**src/rtl/ctrl_pipe_pkg.sv**
```systemverilog
// Shared encodings for the pipelined MIPS control unit: opcodes, functs,
// ALU/extension/select codes and the per-stage control bundles.
package ctrl_pipe_pkg;

  // Opcodes
  localparam logic [5:0] OP_RTYPE = 6'h00, OP_J     = 6'h02, OP_JAL   = 6'h03;
  localparam logic [5:0] OP_BEQ   = 6'h04, OP_BNE   = 6'h05;
  localparam logic [5:0] OP_ADDI  = 6'h08, OP_ADDIU = 6'h09, OP_SLTI  = 6'h0A;
  localparam logic [5:0] OP_SLTIU = 6'h0B, OP_ANDI  = 6'h0C, OP_ORI   = 6'h0D;
  localparam logic [5:0] OP_XORI  = 6'h0E, OP_LUI   = 6'h0F;
  localparam logic [5:0] OP_LB    = 6'h20, OP_LH    = 6'h21, OP_LW    = 6'h23;
  localparam logic [5:0] OP_LBU   = 6'h24, OP_LHU   = 6'h25;
  localparam logic [5:0] OP_SB    = 6'h28, OP_SH    = 6'h29, OP_SW    = 6'h2B;

  // R-type functs
  localparam logic [5:0] FUNCT_SLL  = 6'h00, FUNCT_SRL  = 6'h02, FUNCT_SRA  = 6'h03;
  localparam logic [5:0] FUNCT_SLLV = 6'h04, FUNCT_SRLV = 6'h06, FUNCT_SRAV = 6'h07;
  localparam logic [5:0] FUNCT_JR   = 6'h08, FUNCT_JALR = 6'h09;
  localparam logic [5:0] FUNCT_MFHI = 6'h10, FUNCT_MTHI = 6'h11;
  localparam logic [5:0] FUNCT_MFLO = 6'h12, FUNCT_MTLO = 6'h13;
  localparam logic [5:0] FUNCT_MULT = 6'h18, FUNCT_MULTU = 6'h19;
  localparam logic [5:0] FUNCT_DIV  = 6'h1A, FUNCT_DIVU  = 6'h1B;
  localparam logic [5:0] FUNCT_ADD  = 6'h20, FUNCT_ADDU = 6'h21, FUNCT_SUB  = 6'h22;
  localparam logic [5:0] FUNCT_SUBU = 6'h23, FUNCT_AND  = 6'h24, FUNCT_OR   = 6'h25;
  localparam logic [5:0] FUNCT_XOR  = 6'h26, FUNCT_NOR  = 6'h27;
  localparam logic [5:0] FUNCT_SLT  = 6'h2A, FUNCT_SLTU = 6'h2B;

  // ALU operations (0 = no operation, used by bubbles and illegal ops)
  localparam logic [4:0] ALUOP_NOP = 5'd0,  ALUOP_ADD = 5'd1,  ALUOP_SUB  = 5'd2;
  localparam logic [4:0] ALUOP_AND = 5'd3,  ALUOP_OR  = 5'd4,  ALUOP_XOR  = 5'd5;
  localparam logic [4:0] ALUOP_NOR = 5'd6,  ALUOP_SLT = 5'd7,  ALUOP_SLTU = 5'd8;
  localparam logic [4:0] ALUOP_SLL = 5'd9,  ALUOP_SRL = 5'd10, ALUOP_SRA  = 5'd11;
  localparam logic [4:0] ALUOP_LUI = 5'd12;

  localparam logic [1:0] EXTOP_ZERO = 2'd0, EXTOP_SIGN = 2'd1;
  localparam logic [1:0] JUMP_NONE  = 2'd0, JUMP_J = 2'd1, JUMP_JR = 2'd2;
  localparam logic [1:0] RDST_RT    = 2'd0, RDST_RD = 2'd1, RDST_RA = 2'd2;
  localparam logic [1:0] SRCA_RS    = 2'd0, SRCA_SHAMT = 2'd1, SRCA_PC8 = 2'd2;
  localparam logic [1:0] SRCB_RT    = 2'd0, SRCB_IMM = 2'd1;
  localparam logic [1:0] WB_ALU     = 2'd0, WB_MEM = 2'd1, WB_HILO = 2'd2;

  // ID/EX bundle; an all-zero value is a bubble
  typedef struct packed {
    logic [1:0] reg_dst;
    logic [1:0] alu_src_a;
    logic [1:0] alu_src_b;
    logic [4:0] alu_op;
    logic [4:0] wreg;
    logic       md_start;
    logic [1:0] md_op;
    logic       illegal;
    logic       mem_read;
    logic       mem_write;
    logic       reg_write;
    logic [1:0] mem_to_reg;
  } idex_t;

  typedef struct packed {
    logic       mem_read;
    logic       mem_write;
    logic [4:0] wreg;
    logic       reg_write;
    logic [1:0] mem_to_reg;
  } exmem_t;

  typedef struct packed {
    logic       reg_write;
    logic [1:0] mem_to_reg;
    logic [4:0] wreg;
  } memwb_t;

endpackage

```
**src/rtl/ctrl_pipe_decode.sv**
```systemverilog
// Combinational decoder: instruction -> control bundle, source-register use,
// jump class, immediate extension and HI/LO class.
module ctrl_decode
  import ctrl_pipe_pkg::*;
(
  input  logic [31:0] instr,
  output idex_t       bundle,
  output logic [1:0]  jump,
  output logic [1:0]  ext_op,
  output logic        uses_rs,
  output logic        uses_rt,
  output logic        is_hilo
);

  logic [5:0] op, funct;
  logic [4:0] rt, rd;
  logic       ok, imm_alu;
  logic       unused_bits;

  assign op    = instr[31:26];
  assign funct = instr[5:0];
  assign rt    = instr[20:16];
  assign rd    = instr[15:11];
  assign unused_bits = ^{instr[25:21], instr[10:6]};

  // Field decode; unknown encodings collapse to an all-zero bundle + illegal
  always_comb begin
    bundle  = '0;
    jump    = JUMP_NONE;
    ext_op  = EXTOP_ZERO;
    uses_rs = 1'b0;
    uses_rt = 1'b0;
    is_hilo = 1'b0;
    ok      = 1'b1;
    imm_alu = 1'b0;
    case (op)
      OP_RTYPE: begin
        uses_rs = 1'b1;
        uses_rt = 1'b1;
        bundle.reg_dst   = RDST_RD;
        bundle.reg_write = 1'b1;
        case (funct)
          FUNCT_ADD, FUNCT_ADDU: bundle.alu_op = ALUOP_ADD;
          FUNCT_SUB, FUNCT_SUBU: bundle.alu_op = ALUOP_SUB;
          FUNCT_AND:  bundle.alu_op = ALUOP_AND;
          FUNCT_OR:   bundle.alu_op = ALUOP_OR;
          FUNCT_XOR:  bundle.alu_op = ALUOP_XOR;
          FUNCT_NOR:  bundle.alu_op = ALUOP_NOR;
          FUNCT_SLT:  bundle.alu_op = ALUOP_SLT;
          FUNCT_SLTU: bundle.alu_op = ALUOP_SLTU;
          FUNCT_SLLV: bundle.alu_op = ALUOP_SLL;
          FUNCT_SRLV: bundle.alu_op = ALUOP_SRL;
          FUNCT_SRAV: bundle.alu_op = ALUOP_SRA;
          FUNCT_SLL, FUNCT_SRL, FUNCT_SRA: begin
            bundle.alu_op    = (funct == FUNCT_SLL) ? ALUOP_SLL :
                               (funct == FUNCT_SRL) ? ALUOP_SRL : ALUOP_SRA;
            bundle.alu_src_a = SRCA_SHAMT;
            uses_rs = 1'b0;
          end
          FUNCT_JR: begin
            jump = JUMP_JR;
            bundle.reg_write = 1'b0;
            uses_rt = 1'b0;
          end
          FUNCT_JALR: begin
            jump = JUMP_JR;
            bundle.alu_op    = ALUOP_ADD;
            bundle.alu_src_a = SRCA_PC8;
            uses_rt = 1'b0;
          end
          FUNCT_MFHI, FUNCT_MFLO: begin
            bundle.mem_to_reg = WB_HILO;
            uses_rs = 1'b0;
            uses_rt = 1'b0;
            is_hilo = 1'b1;
          end
          FUNCT_MTHI, FUNCT_MTLO: begin
            bundle.reg_write = 1'b0;
            uses_rt = 1'b0;
            is_hilo = 1'b1;
          end
          FUNCT_MULT, FUNCT_MULTU, FUNCT_DIV, FUNCT_DIVU: begin
            bundle.reg_write = 1'b0;
            bundle.md_start  = 1'b1;
            bundle.md_op     = funct[1:0];
            is_hilo = 1'b1;
          end
          default: ok = 1'b0;
        endcase
      end
      OP_J: jump = JUMP_J;
      OP_JAL: begin
        jump = JUMP_J;
        bundle.reg_dst   = RDST_RA;
        bundle.reg_write = 1'b1;
        bundle.alu_op    = ALUOP_ADD;
        bundle.alu_src_a = SRCA_PC8;
      end
      OP_BEQ, OP_BNE: begin
        bundle.alu_op = ALUOP_SUB;
        uses_rs = 1'b1;
        uses_rt = 1'b1;
      end
      OP_ADDI, OP_ADDIU: begin bundle.alu_op = ALUOP_ADD;  imm_alu = 1'b1; ext_op = EXTOP_SIGN; end
      OP_SLTI:           begin bundle.alu_op = ALUOP_SLT;  imm_alu = 1'b1; ext_op = EXTOP_SIGN; end
      OP_SLTIU:          begin bundle.alu_op = ALUOP_SLTU; imm_alu = 1'b1; ext_op = EXTOP_SIGN; end
      OP_ANDI:           begin bundle.alu_op = ALUOP_AND;  imm_alu = 1'b1; end
      OP_ORI:            begin bundle.alu_op = ALUOP_OR;   imm_alu = 1'b1; end
      OP_XORI:           begin bundle.alu_op = ALUOP_XOR;  imm_alu = 1'b1; end
      OP_LUI:            begin bundle.alu_op = ALUOP_LUI;  imm_alu = 1'b1; end
      OP_LB, OP_LH, OP_LW, OP_LBU, OP_LHU: begin
        bundle.alu_op     = ALUOP_ADD;
        bundle.alu_src_b  = SRCB_IMM;
        bundle.mem_read   = 1'b1;
        bundle.reg_write  = 1'b1;
        bundle.mem_to_reg = WB_MEM;
        ext_op  = EXTOP_SIGN;
        uses_rs = 1'b1;
      end
      OP_SB, OP_SH, OP_SW: begin
        bundle.alu_op    = ALUOP_ADD;
        bundle.alu_src_b = SRCB_IMM;
        bundle.mem_write = 1'b1;
        ext_op  = EXTOP_SIGN;
        uses_rs = 1'b1;
        uses_rt = 1'b1;
      end
      default: ok = 1'b0;
    endcase
    if (imm_alu) begin
      bundle.alu_src_b = SRCB_IMM;
      bundle.reg_write = 1'b1;
      uses_rs = (op != OP_LUI);
    end
    if (!ok) begin
      bundle  = '0;
      jump    = JUMP_NONE;
      ext_op  = EXTOP_ZERO;
      uses_rs = 1'b0;
      uses_rt = 1'b0;
      is_hilo = 1'b0;
      bundle.illegal = 1'b1;
    end
    // Destination is meaningful only for writers; everything else reports 0
    bundle.wreg = !bundle.reg_write       ? 5'd0 :
                  (bundle.reg_dst == RDST_RT) ? rt :
                  (bundle.reg_dst == RDST_RD) ? rd : 5'd31;
  end

endmodule

```
**src/rtl/ctrl_pipe.sv**
```systemverilog
// Pipelined control: decode in ID, bundle carried through ID/EX, EX/MEM,
// MEM/WB, with load-use and mult/div hazard stalls and branch flush.
module ctrl_pipe
  import ctrl_pipe_pkg::*;
#(
  parameter int MUL_LAT = 4,
  parameter int DIV_LAT = 32
) (
  input  logic        clk,
  input  logic        rst,
  input  logic [31:0] id_instr,
  input  logic        flush_ex,
  input  logic        stall_ext,
  output logic        stall_id,
  output logic [1:0]  id_jump,
  output logic [1:0]  id_ext_op,
  output logic        id_illegal,
  output logic [1:0]  ex_reg_dst,
  output logic [1:0]  ex_alu_src_a,
  output logic [1:0]  ex_alu_src_b,
  output logic [4:0]  ex_alu_op,
  output logic [4:0]  ex_wreg,
  output logic        ex_md_start,
  output logic [1:0]  ex_md_op,
  output logic        ex_illegal,
  output logic        mem_mem_read,
  output logic        mem_mem_write,
  output logic [4:0]  mem_wreg,
  output logic        wb_reg_write,
  output logic [1:0]  wb_mem_to_reg,
  output logic [4:0]  wb_wreg
);

  idex_t      dec, ex_r;
  exmem_t     mem_r;
  memwb_t     wb_r;
  logic [5:0] md_cnt;
  logic       uses_rs, uses_rt, is_hilo;
  logic       load_use, md_busy, bubble;
  logic [4:0] rs, rt;

  ctrl_decode u_dec (
    .instr   (id_instr),
    .bundle  (dec),
    .jump    (id_jump),
    .ext_op  (id_ext_op),
    .uses_rs (uses_rs),
    .uses_rt (uses_rt),
    .is_hilo (is_hilo)
  );

  assign rs = id_instr[25:21];
  assign rt = id_instr[20:16];
  assign id_illegal = dec.illegal;

  assign load_use = ex_r.mem_read && (ex_r.wreg != 5'd0) &&
                    ((uses_rs && ex_r.wreg == rs) || (uses_rt && ex_r.wreg == rt));
  assign md_busy  = (md_cnt != 6'd0) && is_hilo;
  assign bubble   = flush_ex || load_use || md_busy;
  // A redirect replaces the ID instruction, so IF/ID must not hold for it
  assign stall_id = (load_use || md_busy || stall_ext) && !(flush_ex && !stall_ext);

  // Pipeline registers: freeze on memory stall, bubble ID/EX on hazard/flush
  always_ff @(posedge clk) begin
    if (rst) begin
      ex_r  <= '0;
      mem_r <= '0;
      wb_r  <= '0;
    end else if (!stall_ext) begin
      ex_r             <= bubble ? '0 : dec;
      mem_r.mem_read   <= ex_r.mem_read;
      mem_r.mem_write  <= ex_r.mem_write;
      mem_r.wreg       <= ex_r.wreg;
      mem_r.reg_write  <= ex_r.reg_write;
      mem_r.mem_to_reg <= ex_r.mem_to_reg;
      wb_r.reg_write   <= mem_r.reg_write;
      wb_r.mem_to_reg  <= mem_r.mem_to_reg;
      wb_r.wreg        <= mem_r.wreg;
    end
  end

  // Mult/div occupancy: the unit keeps counting through memory stalls
  always_ff @(posedge clk) begin
    if (rst)
      md_cnt <= 6'd0;
    else if (!stall_ext && !bubble && dec.md_start)
      md_cnt <= dec.md_op[1] ? 6'(DIV_LAT) : 6'(MUL_LAT);
    else if (md_cnt != 6'd0)
      md_cnt <= md_cnt - 6'd1;
  end

  assign ex_reg_dst    = ex_r.reg_dst;
  assign ex_alu_src_a  = ex_r.alu_src_a;
  assign ex_alu_src_b  = ex_r.alu_src_b;
  assign ex_alu_op     = ex_r.alu_op;
  assign ex_wreg       = ex_r.wreg;
  assign ex_md_start   = ex_r.md_start;
  assign ex_md_op      = ex_r.md_op;
  assign ex_illegal    = ex_r.illegal;
  assign mem_mem_read  = mem_r.mem_read;
  assign mem_mem_write = mem_r.mem_write;
  assign mem_wreg      = mem_r.wreg;
  assign wb_reg_write  = wb_r.reg_write;
  assign wb_mem_to_reg = wb_r.mem_to_reg;
  assign wb_wreg       = wb_r.wreg;

endmodule

```
**config.mk**
```make
export PLATFORM = ihp-sg13g2
export DESIGN_NAME = ctrl_pipe
export DESIGN_NICKNAME = d
export VERILOG_FILES = /design/src/rtl/ctrl_pipe_pkg.sv /design/src/rtl/ctrl_pipe_decode.sv /design/src/rtl/ctrl_pipe.sv
export SDC_FILE = /design/constraint.sdc
export NUM_CORES = 1
export LEC_CHECK = 0
export BUFFER_PORTS_ARGS = -buffer_cell sg13g2_buf_2
export CAP_MARGIN = 20
export CORE_ASPECT_RATIO = 2
export CORE_UTILIZATION = 50
export DETAILED_ROUTE_END_ITERATION = 8
export PLACE_DENSITY_LB_ADDON = 0.3
export SLEW_MARGIN = 20
export SYNTH_ARGS = -nofsm -noshare
export SYNTH_HDL_FRONTEND = slang
export SYNTH_HIERARCHICAL = 1
export SYNTH_SLANG_ARGS = --single-unit
```
**constraint.sdc**
```tcl
create_clock -name clk -period 2.7 [get_ports clk]
set_input_delay 0.54 -clock clk [delete_from_list [all_inputs] [get_ports clk]]
set_output_delay 0.54 -clock clk [all_outputs]
set_load 0.02 [all_outputs]
```
==> results.txt, run 1 <==
----------------------------------------------------
[Status]
  Outcome ... finished, final reports clean

[Floorplanning]
  DIE WIDTH ... 111.4 um
  Placeable core region ... between 0.01 and 0.015 mm2
  Vertical die dimension ... 187.7 um
  Effective utilization at floorplan ... 0.5084
  Cell row count ... 40
  I/O pins ... 77
  Tap cell instance count ... 0
  Die ar. ... 0.02090 mm2

[Placement]
  Placer congestion estimate ... 0.5204
  Count of port buffers added during placement ... 70
  Post-detail-place hpwl ... 10.11 mm
  Post-placement cell count ... 530

[Power]
  Switching power as a share of total power ... 0.1837
  Proportion of power drawn by combinational gates ... 0.112
  Pwr Total ... between 1.5 and 2 mW
  Maximum resistive drop on vdd ... 1.309 mV
  Share of total power in sequential cells ... 0.621
  Clock network fraction of total power ... 0.268
  Leakage ... 304.3 nW
  Switching power total ... approximately 0.3 mW
  PD cells ... ~230 mW/mm2
  Cell internal power dissipation ... 1.332 mW

[Logic synthesis]
  Yosys warning total ... 4
  Post-synthesis area per instance ... 13.75 um2
  Largest area contributor in the synthesized netlist ... dfrbpq_1
  Area contributors post-synth ... dfrbpq_1, o21ai_1, nand2_1
  Most numerous cell types in the synthesized netlist ... nand2_1, buf_1, dfrbpq_1
  Count of different cell masters after synthesis ... 34
  Share of the synthesized area in the top cell type ... 0.4118
  Gate count of the mapped netlist ... around 420
  Sequential cell area fraction in the yosys report ... 0.4118
  Leading cell type by number of instances after synthesis ... nand2_1
  Prevailing post-synth register cell ... dfrbpq_1
  Post-synthesis instance area ... around 0.0058 mm2
  Number of storage elements in the synthesis netlist ... 49

[Worst setup path]
  Slowest stage cell on the critical path ... nor4_2
  Crit Path Max Fanout ... 7
  Critical Path Source Type ... input pin
  Endpoint kind of the worst setup timing path ... output pin
  Required time of the critical path ... 2.16 ns
  Data arrival, critical path ... 2.01 ns
  Most numerous cell on the critical path ... o21ai_1
  Cell-by-cell listing of the critical path ... buf_2 -> or2_2 -> nor4_2 -> buf_1 -> o21ai_1 -> o21ai_1 -> nor2b_1 -> and2_1 -> a22oi_1 -> o21ai_1 -> a21o_1 -> buf_2
  Delay of the slowest cell on the worst path ... 0.19 ns
  Critical path type ... input pin to output pin

[STA]
  Max-Slew Margin vs Limit ... 0.8374
  Post-layout min period ... 2.548 ns
  Number of max-fanout violations in the final report ... 0
  Setup total negative slack ... 0 ns
  Number of hold violations in the final report ... 0
  Final-report max-slew violation count ... 0
  Setup violators final ... 0
  Max frequency ... 392.5 MHz
  Setup repair after global routing missed its margin ... false
  Share of the cycle needed by the critical path after routing ... 0.9436
  Post-Route Skew ... 0.003782 ns
  Worst hold slack after final layout ... 0.2824 ns
  Slew of the pin with the lowest slew margin ... 0.4076 ns

[Global routing]
  Vias in the first global route ... a little over 3000
  Total global routing track utilization ... 0.08283
  Pin count of the biggest net entering global routing ... 9
  Global-route wire length before repair ... 19.30 mm
  Number of antenna violations at the first check in global routing ... 0
  Total congestion overflow ... 0

[Detailed routing]
  Post-DRT Antenna Nets ... 0
  WL/cell ... 22.18 um
  Highest routed metal layer ... Metal5
  Routed vias/inst ... 5.705
  Number of design rule violations left after detail routing ... 0
  Total length of routed wires ... 12.18 mm
  Wire length on Metal4 ... 732 um
  Sum of routed wire segments on Metal2 ... about 7.0 mm
  DRT Pass-1 Iters ... 4
  Total Metal3 wirelength after detailed routing ... about 4.5 mm
  Detailed router's first-iteration violation count ... 193
  Routed via count ... ~3100

[Final layout]
  Fillers ... 678
  Final #Nets ... 580
  Flip-flop count of the largest register, all copies and words added ... 6
  Area occupied by multi-input gates ... approximately 0.0029 mm2
  Area used by sequential logic in the layout ... 0.002400 mm2
  Total inserted antenna cells ... 0
  Area growth from synthesis to layout ... 19.23%
  Layout cell share with drive strength beyond 1 ... 0.1621
  Final cell count without fillers ... roughly 550
  Most flop-heavy register ... md_cnt

[Clock network]
  Hold_buf cts ... 0
  Level count of the clock H-tree ... 3
  CTS sink cnt ... just under 50
  CTS Buf Count ... 9
  CTS tree ... done
  Cell chosen for the clock root ... buf_8
  Worst-skew pair later-pin latency ... 0.17 ns
  Worst-path clk slew ... 0.03 ns
  Clk buf depth ... 2

[Job]
  Max-cap violations ... 0

[Hold path]
  Worst min-delay path category ... flop to flop

----------------------------------------------------
==> critical path, delay by kind of cell <==
kind	cells	cell delay [ns]
AND/OR/NAND/NOR	4	0.55
buffers and inverters	3	0.36
AO/OA/AOI/OAI	5	0.56
==> power groups by stage <==
stage,Clock (mW),Combinational [mW],Sequential [mW]
2_1_floorplan,0,0.125,1.02
3_3_place_gp,0,0.175,1.02
3_5_place_dp,0,0.178,1.02
4_1_cts,0.445,0.179,1.01
5_1_grt,0.472,0.201,1.01
6_report,0.436,0.182,1.01
==> layout by cell type, fill, tap and decap left out <==
cell	count
a21oi_1	29
and2_1	9
buf_1	43
buf_2	70
a22oi_1	6
or3_1	2
a21oi_2	1
xor2_1	9
nand2_1	58
nor3_1	18
nor2_1	20
dfrbpq_1	49
or2_1	6
xnor2_1	2
nor4_1	4
a21o_1	5
and3_1	5
nand4_1	1
inv_4	1
nor4_2	3
tiehi	49
nor2b_1	18
a221oi_1	4
or4_2	1
or2_2	3
nor3_2	1
nand2b_1	25
o21ai_1	47
mux2_1	5
buf_8	9
inv_1	16
tielo	3
nand3_1	27
==> per-layer routing <==
| layer | GRT usage | vias to the layer above |
|---|---|---|
| Metal1 | - | 1640 |
| Metal2 | 0.2424 | 1375 |
| Metal3 | 0.1020 | 115 |
| Metal4 | 0.003578 | 2 |
| Metal5 | 0 | - |
==> timing repair <==
| item | in CTS | in global routing |
|---|---|---|
| endpoints found under the setup margin | 0 | 1 |
| setup buffers | 0 | 3 |
| gates resized for setup | 0 | 1 |
==> through the flow <==
step | setup slack (ns) | instance area [um2] | util
6_report | 0.1522 | 6951 | 0.6062
5_1_grt | 0.03702 | 6951 | 0.6062
4_1_cts | 0.09127 | 6927 | 0.6041
2_1_floorplan | 0.1854 | 6193 | -
3_3_place_gp | 0.1573 | 6677 | 0.5823
3_5_place_dp | 0.1026 | 6677 | 0.5823
==> worst paths after layout <==
kind                startpoint            end  slack (ns)  depth (start not counted)
setup reg to reg    ex_wreg[2]  ex_reg_dst[1]        1.00                          9
hold / removal     ex_md_op[1]    ex_md_op[1]        0.28                          2
hold reg to reg    ex_md_op[1]    ex_md_op[1]        0.28                          2
setup / recovery  id_instr[29]       stall_id        0.15                         12
==> cells by family (layout without fill, tap and decap cells) <==
family | count (synthesis) | count (layout) | synth area share
other cells | 2 | 52 | 0.002490
compound gates | 92 | 92 | 0.1528
mux | 5 | 5 | 0.01556
simple gates | 201 | 201 | 0.3041
xor+xnor | 11 | 11 | 0.02739
flops | 49 | 49 | 0.4118
buf+inv | 64 | 139 | 0.08590
==> cell type report <==
class                      instances  area share
tie                               52     0.05429
timing repair buffer             113      0.1363
clock buffer                       9     0.03054
clock inverter                     7    0.005482
sequential                        49      0.3453
multi-input combinational        309      0.4195
inverter                          10    0.008614
Power figures use the tool's default switching activity.
==> run 2: changes to the inputs <==
--- a/config.mk
+++ b/config.mk
@@ -5,7 +5,7 @@
 export SDC_FILE = /design/constraint.sdc
 export NUM_CORES = 1
 export LEC_CHECK = 0
-export BUFFER_PORTS_ARGS = -buffer_cell sg13g2_buf_2
+export BUFFER_PORTS_ARGS = -buffer_cell sg13g2_buf_1
 export CAP_MARGIN = 20
 export CORE_ASPECT_RATIO = 2
 export CORE_UTILIZATION = 50
==> run 2 against run 1 <==
Net effect: count of clock-buffer cells in the layout unchanged; utilization is 1.3 points lower; sequential power is essentially flat; register-to-register slack better by 0.12 ns; critical path depth did not move; hold slack worse by 0.00075 ns; wire length down 1.0%; sequential share of layout area rose by 0.76 points; sequential cell count stayed put; non-clock buffer count down 3; total power shrank 0.78%; critical path type unchanged.
==> results.txt, run 2 (synthesis results as in run 1) <==
----------------------------------------------------
[Detailed routing]
  Wire length on Metal4 ... 720 um (-1.6%)
  Routed vias/inst ... 5.661 (-0.77%)
  DRT Pass-1 Iters ... 4 (unchanged)
  Detailed router's first-iteration violation count ... 189 (-2.1%)
  Total Metal3 wirelength after detailed routing ... 4.533 mm (+1.1%)
  Post-DRT Antenna Nets ... 0 (unchanged)
  Total length of routed wires ... 12.06 mm (-1.0%)
  Number of design rule violations left after detail routing ... 0 (unchanged)
  Routed via count ... 3091 (-1.3%)
  WL/cell ... 22.08 um (-0.46%)
  Sum of routed wire segments on Metal2 ... 6.800 mm (-2.3%)

[Final layout]
  Highest-count cells in the layout ignoring fill and taps ... buf_1, nand2_1, dfrbpq_1, tiehi, o21ai_1
  Final cell count without fillers ... 546 (-0.55%)
  Layout cell share with drive strength beyond 1 ... 0.03480 (-0.1273)
  Area growth from synthesis to layout ... 16.68%
  Most flop-heavy register ... md_cnt
  Final #Nets ... 577 (-0.52%)
  Flip-flop count of the largest register, all copies and words added ... 6 (unchanged)
  Final core utilization ... 0.5932 (-0.01298)
  Post-layout instance area ... 0.006802 mm2 (-2.1%)
  Total inserted antenna cells ... 0 (unchanged)
  Leading cell type in the layout, fill and taps excluded ... buf_1

[Clock network]
  Worst-skew pair later-pin latency ... 0.17 ns (about the same)
  Worst-path clk slew ... 0.03 ns (about the same)
  Clk buf depth ... 2 (unchanged)
  Cell chosen for the clock root ... buf_8
  CTS sink cnt ... 49 (unchanged)
  Level count of the clock H-tree ... 3 (unchanged)
  Post CTS Setup Buffer Count ... 0 (unchanged)
  CTS tree ... done
  CTS Buf Count ... 9 (unchanged)
  Hold_buf cts ... 0 (unchanged)

[Global routing]
  Global routing Metal3 resource utilization ... 0.1025 (+0.0005195)
  Total global routing track utilization ... 0.08053 (-0.002305)
  Metal4 Use GR ... 0.005814 (+0.002236)
  Busiest grt layer ... Metal2
  Vias in the first global route ... 3019 (-0.43%)
  GR Util Metal2 ... 0.2290 (-0.01342)
  Pin count of the biggest net entering global routing ... 9 (unchanged)
  Total congestion overflow ... 0 (unchanged)
  Number of antenna violations at the first check in global routing ... 0 (unchanged)
  Global-route wire length before repair ... 18.92 mm (-2.0%)

[Worst setup path]
  Critical path type ... input pin to output pin
  Critical path startpoint ... id_instr[4]
  Crit Path Max Fanout ... 6 (-1)
  Beginning of the worst register-to-register path ... ex_wreg[3]
  Data arrival, critical path ... 2.00 ns (about the same)
  Critical Path Source Type ... input pin
  Required time of the critical path ... 2.16 ns (about the same)
  Endpoint kind of the worst setup timing path ... output pin

[STA]
  Max frequency ... 393.6 MHz (+0.29%)
  Final-report max-slew violation count ... 0 (unchanged)
  Post-layout min period ... 2.540 ns (-0.007366 ns)
  Setup violators final ... 0 (unchanged)
  Worst hold slack after final layout ... 0.2817 ns (-0.0007460 ns)
  Max-Slew Margin vs Limit ... 0.8570 (+0.01954)
  Share of the cycle needed by the critical path after routing ... 0.9409 (-0.002728)
  Setup repair after global routing missed its margin ... false
  Post-Route Skew ... 0.003231 ns (-0.0005517 ns)
  Setup total negative slack ... 0 ns (unchanged)
  Slew of the pin with the lowest slew margin ... 0.3586 ns (-0.04899 ns)
  Number of hold violations in the final report ... 0 (unchanged)
  Number of max-fanout violations in the final report ... 0 (unchanged)

[Placement]
  Post-placement cell count ... 530 (unchanged)
  Placer congestion estimate ... 0.5196 (-0.15%)
  Placed Area ... 0.006550 mm2 (-1.9%)
  Post-detail-place hpwl ... 10.09 mm (-0.13%)
  Count of port buffers added during placement ... 70 (unchanged)

[Floorplanning]
  Effective utilization at floorplan ... 0.5084 (unchanged)
  Vertical die dimension ... 187.7 um (unchanged)
  DIE WIDTH ... 111.4 um (unchanged)
  Placeable core region ... 0.01147 mm2 (unchanged)
  I/O pins ... 77 (unchanged)
  Tap cell instance count ... 0 (unchanged)
  Cell row count ... 40 (unchanged)
  Die ar. ... 0.02090 mm2 (unchanged)

[Job]
  Max-cap violations ... 0 (unchanged)

[Hold path]
  Worst min-delay path category ... flop to flop
  Startpoint of the tightest hold check path ... ex_reg_dst[1]

[Power]
  PD cells ... 238.0 mW/mm2 (+1.4%)
  Maximum resistive drop on vdd ... 1.203 mV (-8.1%)
  Leakage ... 315.8 nW (+3.8%)

[Status]
  Outcome ... finished, final reports clean

----------------------------------------------------
[run 2: cell types whose count changed in the layout (fill, tap and decap cells not counted), sizes merged]
cell  before  now
buf      122  119
[run 2: cell type report]
| type | instances | area [um2] |
|---|---|---|
| inverter | 10 | 59.88 |
| tie | 52 | 377.4 |
| fill | 644 | 4665 |
| clock buffer | 9 | 212.3 |
| clock inverter | 7 | 38.10 |
| multi-input combinational | 309 | 2914 |
| timing repair buffer | 110 | 800.2 |
| sequential | 49 | 2400 |
[run 2: power breakdown]
| group | total, mW | switching, mW | internal, mW |
|---|---|---|---|
| Sequential | 1.01 | 0.00844 | 1.00 |
| Clock | 0.432 | 0.179 | 0.253 |
| Combinational | 0.175 | 0.106 | 0.0686 |
[run 2: repair_timing]
| action | CTS | global route |
|---|---|---|
| setup endpoints to repair | 0 | 1 |
| resized for setup | 0 | 1 |
| hold endpoints to repair | 0 | 0 |
[run 2: layer usage]
layer,share of wire,vias to the layer above
Metal1,-,1637
Metal2,0.56,1352
Metal3,0.38,102
Metal4,0.060,0
Metal5,0,-
[run 2: metrics by stage]
stage               power [mW]  worst slack [ns]
finish                   1.619            0.1596
global route             1.678          0.006579
CTS                      1.627           0.09646
detailed placement       1.193            0.1042
global placement         1.190            0.1297
floorplan                1.145            0.1854
[run 2: worst paths after layout]
check	to	slack, ns	cells past startpoint
hold / removal	ex_reg_dst[1]	0.28	2
setup / recovery	stall_id	0.16	12
setup reg to reg	ex_md_start	1.12	8
hold reg to reg	ex_reg_dst[1]	0.28	2
[run 2: critical path: stages]
cell,delay (ns)
buf_1,0.10
or2_2,0.14
a221oi_1,0.21
nand3_1,0.20
inv_4,0.05
a21oi_2,0.05
a21oi_1,0.10
and2_1,0.10
a22oi_1,0.09
o21ai_1,0.15
a21o_1,0.14
buf_1,0.12
==> run 3: changes to the inputs <==
--- a/config.mk
+++ b/config.mk
@@ -7,8 +7,9 @@
 export LEC_CHECK = 0
 export BUFFER_PORTS_ARGS = -buffer_cell sg13g2_buf_1
 export CAP_MARGIN = 20
-export CORE_ASPECT_RATIO = 2
+export CORE_ASPECT_RATIO = 1.4
 export CORE_UTILIZATION = 50
+export CTS_CLUSTER_SIZE = 4
 export DETAILED_ROUTE_END_ITERATION = 8
 export PLACE_DENSITY_LB_ADDON = 0.3
 export SLEW_MARGIN = 20
==> run 3 against run 2 <==
Net effect: non-clock buffer count up 4; global-route usage up 0.051 points; sequential cell count unchanged; sequential share of layout area up 0.28 points; clock power down 33%; utilization up 0.31 points; combinational power about the same; die area down 1.7%; worst setup slack worse by 0.031 ns; count of clock-buffer cells in the layout unchanged; hold slack better by 0.0045 ns; critical path depth up 1; critical path type unchanged; largest cell class unchanged; largest power group unchanged.
==> results.txt, run 3 (synthesis results as in run 1) <==
----------------------------------------------------
[Status]
  Outcome ... finished, final reports clean

[Worst setup path]
  Data arrival, critical path ... 2.03 ns (+0.03 ns)
  Most numerous cell on the critical path ... buf_1
  Required time of the critical path ... 2.16 ns (about the same)
  Critical Path Source Type ... input pin
  Beginning of the worst register-to-register path ... ex_wreg[0]
  Capturing point of the worst reg2reg path ... ex_alu_src_a[1]
  Cell-by-cell listing of the critical path ... buf_1 -> buf_1 -> nor2b_1 -> a22oi_1 -> nand3_1 -> inv_4 -> a21oi_2 -> a21oi_1 -> and2_1 -> a22oi_1 -> o21ai_1 -> a21o_1 -> buf_1
  Critical path type ... input pin to output pin
  Slowest stage cell on the critical path ... nand3_1
  Delay of the slowest cell on the worst path ... 0.20 ns (about the same)
  Crit Path Max Fanout ... 7 (+1)
  R2r setup slk ... 1.18 ns (+0.06 ns)
  Endpoint kind of the worst setup timing path ... output pin
  R2R depth ... 8 (unchanged)

[STA]
  Max-Slew Margin vs Limit ... 0.8614 (+0.004403)
  Setup total negative slack ... 0 ns (unchanged)
  Post-Route Skew ... 0.003892 ns (+0.0006610 ns)
  Final-report max-slew violation count ... 0 (unchanged)
  Worst Slack Setup Final ... 0.1290 ns (-0.03052 ns)
  Setup violators final ... 0 (unchanged)
  Max frequency ... 389.0 MHz (-1.2%)
  Number of max-fanout violations in the final report ... 0 (unchanged)
  Post-layout min period ... 2.571 ns (+0.03052 ns)
  Number of hold violations in the final report ... 0 (unchanged)
  Share of the cycle needed by the critical path after routing ... 0.9522 (+0.01130)
  Slew of the pin with the lowest slew margin ... 0.3476 ns (-0.01104 ns)
  Setup repair after global routing missed its margin ... false

[Final layout]
  Final #Nets ... 581 (+0.69%)
  Highest-count cells in the layout ignoring fill and taps ... buf_1, nand2_1, dfrbpq_1, tiehi, o21ai_1
  Final cell count without fillers ... 550 (+0.73%)
  Layout cell share with drive strength beyond 1 ... 0.03273 (-0.002071)
  Final core utilization ... 0.5963 (+0.003084)
  Area growth from synthesis to layout ... 15.75%
  Leading cell type in the layout, fill and taps excluded ... buf_1
  Most flop-heavy register ... md_cnt
  Total inserted antenna cells ... 0 (unchanged)
  Flip-flop count of the largest register, all copies and words added ... 6 (unchanged)

[Power]
  Proportion of power drawn by combinational gates ... 0.119 (+0.011)
  Share of total power in sequential cells ... 0.684 (+0.059)
  Pwr Total ... 1.473 mW (-9.0%)
  Clock network fraction of total power ... 0.197 (-0.070)
  Cell internal power dissipation ... 1.199 mW (-9.5%)
  Switching power total ... 0.2744 mW (-6.5%)
  Switching power as a share of total power ... 0.1862 (+0.004977)
  PD cells ... 218.3 mW/mm2 (-8.3%)
  Maximum resistive drop on vdd ... 2.011 mV (+67%)
  Leakage ... 299.5 nW (-5.2%)

[Detailed routing]
  Detailed router's first-iteration violation count ... 292 (+54%)
  Number of design rule violations left after detail routing ... 0 (unchanged)
  Routed vias/inst ... 5.765 (+1.8%)
  Routed via count ... 3171 (+2.6%)
  DRT Pass-1 Iters ... 5 (+1)
  Total Metal3 wirelength after detailed routing ... 4.692 mm (+3.5%)
  Sum of routed wire segments on Metal2 ... 6.584 mm (-3.2%)
  Wire length on Metal4 ... 427 um (-41%)
  Total length of routed wires ... 11.71 mm (-2.9%)
  Post-DRT Antenna Nets ... 0 (unchanged)
  WL/cell ... 21.29 um (-3.6%)

[Placement]
  Count of port buffers added during placement ... 70 (unchanged)
  Post-Place Setup Slack ... 0.1237 ns (+0.01949 ns)
  Placer congestion estimate ... 0.4948 (-4.8%)
  Post-detail-place hpwl ... 9.743 mm (-3.5%)
  Post-placement cell count ... 534 (+0.75%)

[Global routing]
  Total global routing track utilization ... 0.08104 (+0.0005108)
  Global-route wire length before repair ... 18.99 mm (+0.38%)
  Vias in the first global route ... 3069 (+1.7%)
  Number of antenna violations at the first check in global routing ... 0 (unchanged)
  Pin count of the biggest net entering global routing ... 9 (unchanged)
  Total congestion overflow ... 0 (unchanged)

[Clock network]
  CTS sink cnt ... 49 (unchanged)
  Level count of the clock H-tree ... 3 (unchanged)
  Cell chosen for the clock root ... buf_4
  Worst-skew pair later-pin latency ... 0.23 ns (+0.06 ns)
  Worst-path clk slew ... 0.05 ns (+0.02 ns)
  Post CTS Setup Buffer Count ... 0 (unchanged)
  Resized cells post-CTS ... 0 (unchanged)
  CTS tree ... done
  Hold_buf cts ... 0 (unchanged)
  Clk buf depth ... 2 (unchanged)
  CTS Buf Count ... 9 (unchanged)

[Floorplanning]
  Effective utilization at floorplan ... 0.5152 (+0.006765)
  Placeable core region ... 0.01132 mm2 (-1.3%)
  Tap cell instance count ... 0 (unchanged)
  Die ar. ... 0.02055 mm2 (-1.7%)
  Vertical die dimension ... 162.8 um (-13%)
  I/O pins ... 77 (unchanged)
  DIE WIDTH ... 126.3 um (+13%)
  Cell row count ... 33 (-18%)

[Hold path]
  Hold path depth ... 2 (unchanged)
  Startpoint of the tightest hold check path ... ex_alu_op[1]
  Hold path endpoint ... ex_alu_op[1]
  Worst min-delay path category ... flop to flop

[Job]
  Max-cap violations ... 0 (unchanged)

----------------------------------------------------
[run 3: worst max-delay path by stage]
stage | from | to | slack (ns)
floorplan | id_instr[30] | stall_id | 0.19
global placement | id_instr[4] | stall_id | 0.14
detailed placement | id_instr[4] | stall_id | 0.12
CTS | id_instr[4] | stall_id | 0.12
global route | id_instr[4] | stall_id | 0.005
finish | id_instr[5] | stall_id | 0.13
[run 3: final cells by class]
cell class,instances,area [um2]
Multi-Input combinational cell,309,2914
Clock inverter,7,38.10
Timing Repair Buffer,114,827.4
Inverter,10,59.88
Clock buffer,9,130.6
Tie cell,52,377.4
Sequential cell,49,2400
Fill cell,660,4569
[run 3: routing by layer]
layer   vias up  share of wire  track usage
Metal2     1420           0.56       0.2300
Metal3      103           0.40       0.1084
Metal5        -        0.00034            0
Metal4        3          0.036     0.001156
Metal1     1645              -            -
[run 3: per-stage QoR]
| stage | hold slack, ns | instance area (um2) |
|---|---|---|
| finish | 0.2861 | 6748 |
| global route | 0.3029 | 6748 |
| floorplan | 0.2602 | 6193 |
| CTS | 0.2893 | 6748 |
| global placement | 0.2724 | 6579 |
| detailed placement | 0.2754 | 6579 |
[run 3: critical path: cells and delay by family]
kind                   cells  cell delay, ns
AOI/OAI and AO/OA          6            0.68
buffers and inverters      4            0.43
and+or+nand+nor            3            0.38
[run 3: power by group through the flow]
stage / clock network, mW / logic (mW) / registers, mW
floorplan: 0 / 0.125 / 1.02
global placement: 0 / 0.168 / 1.02
detailed placement: 0 / 0.172 / 1.02
CTS: 0.300 / 0.173 / 1.01
global route: 0.324 / 0.196 / 1.01
finish: 0.290 / 0.175 / 1.01
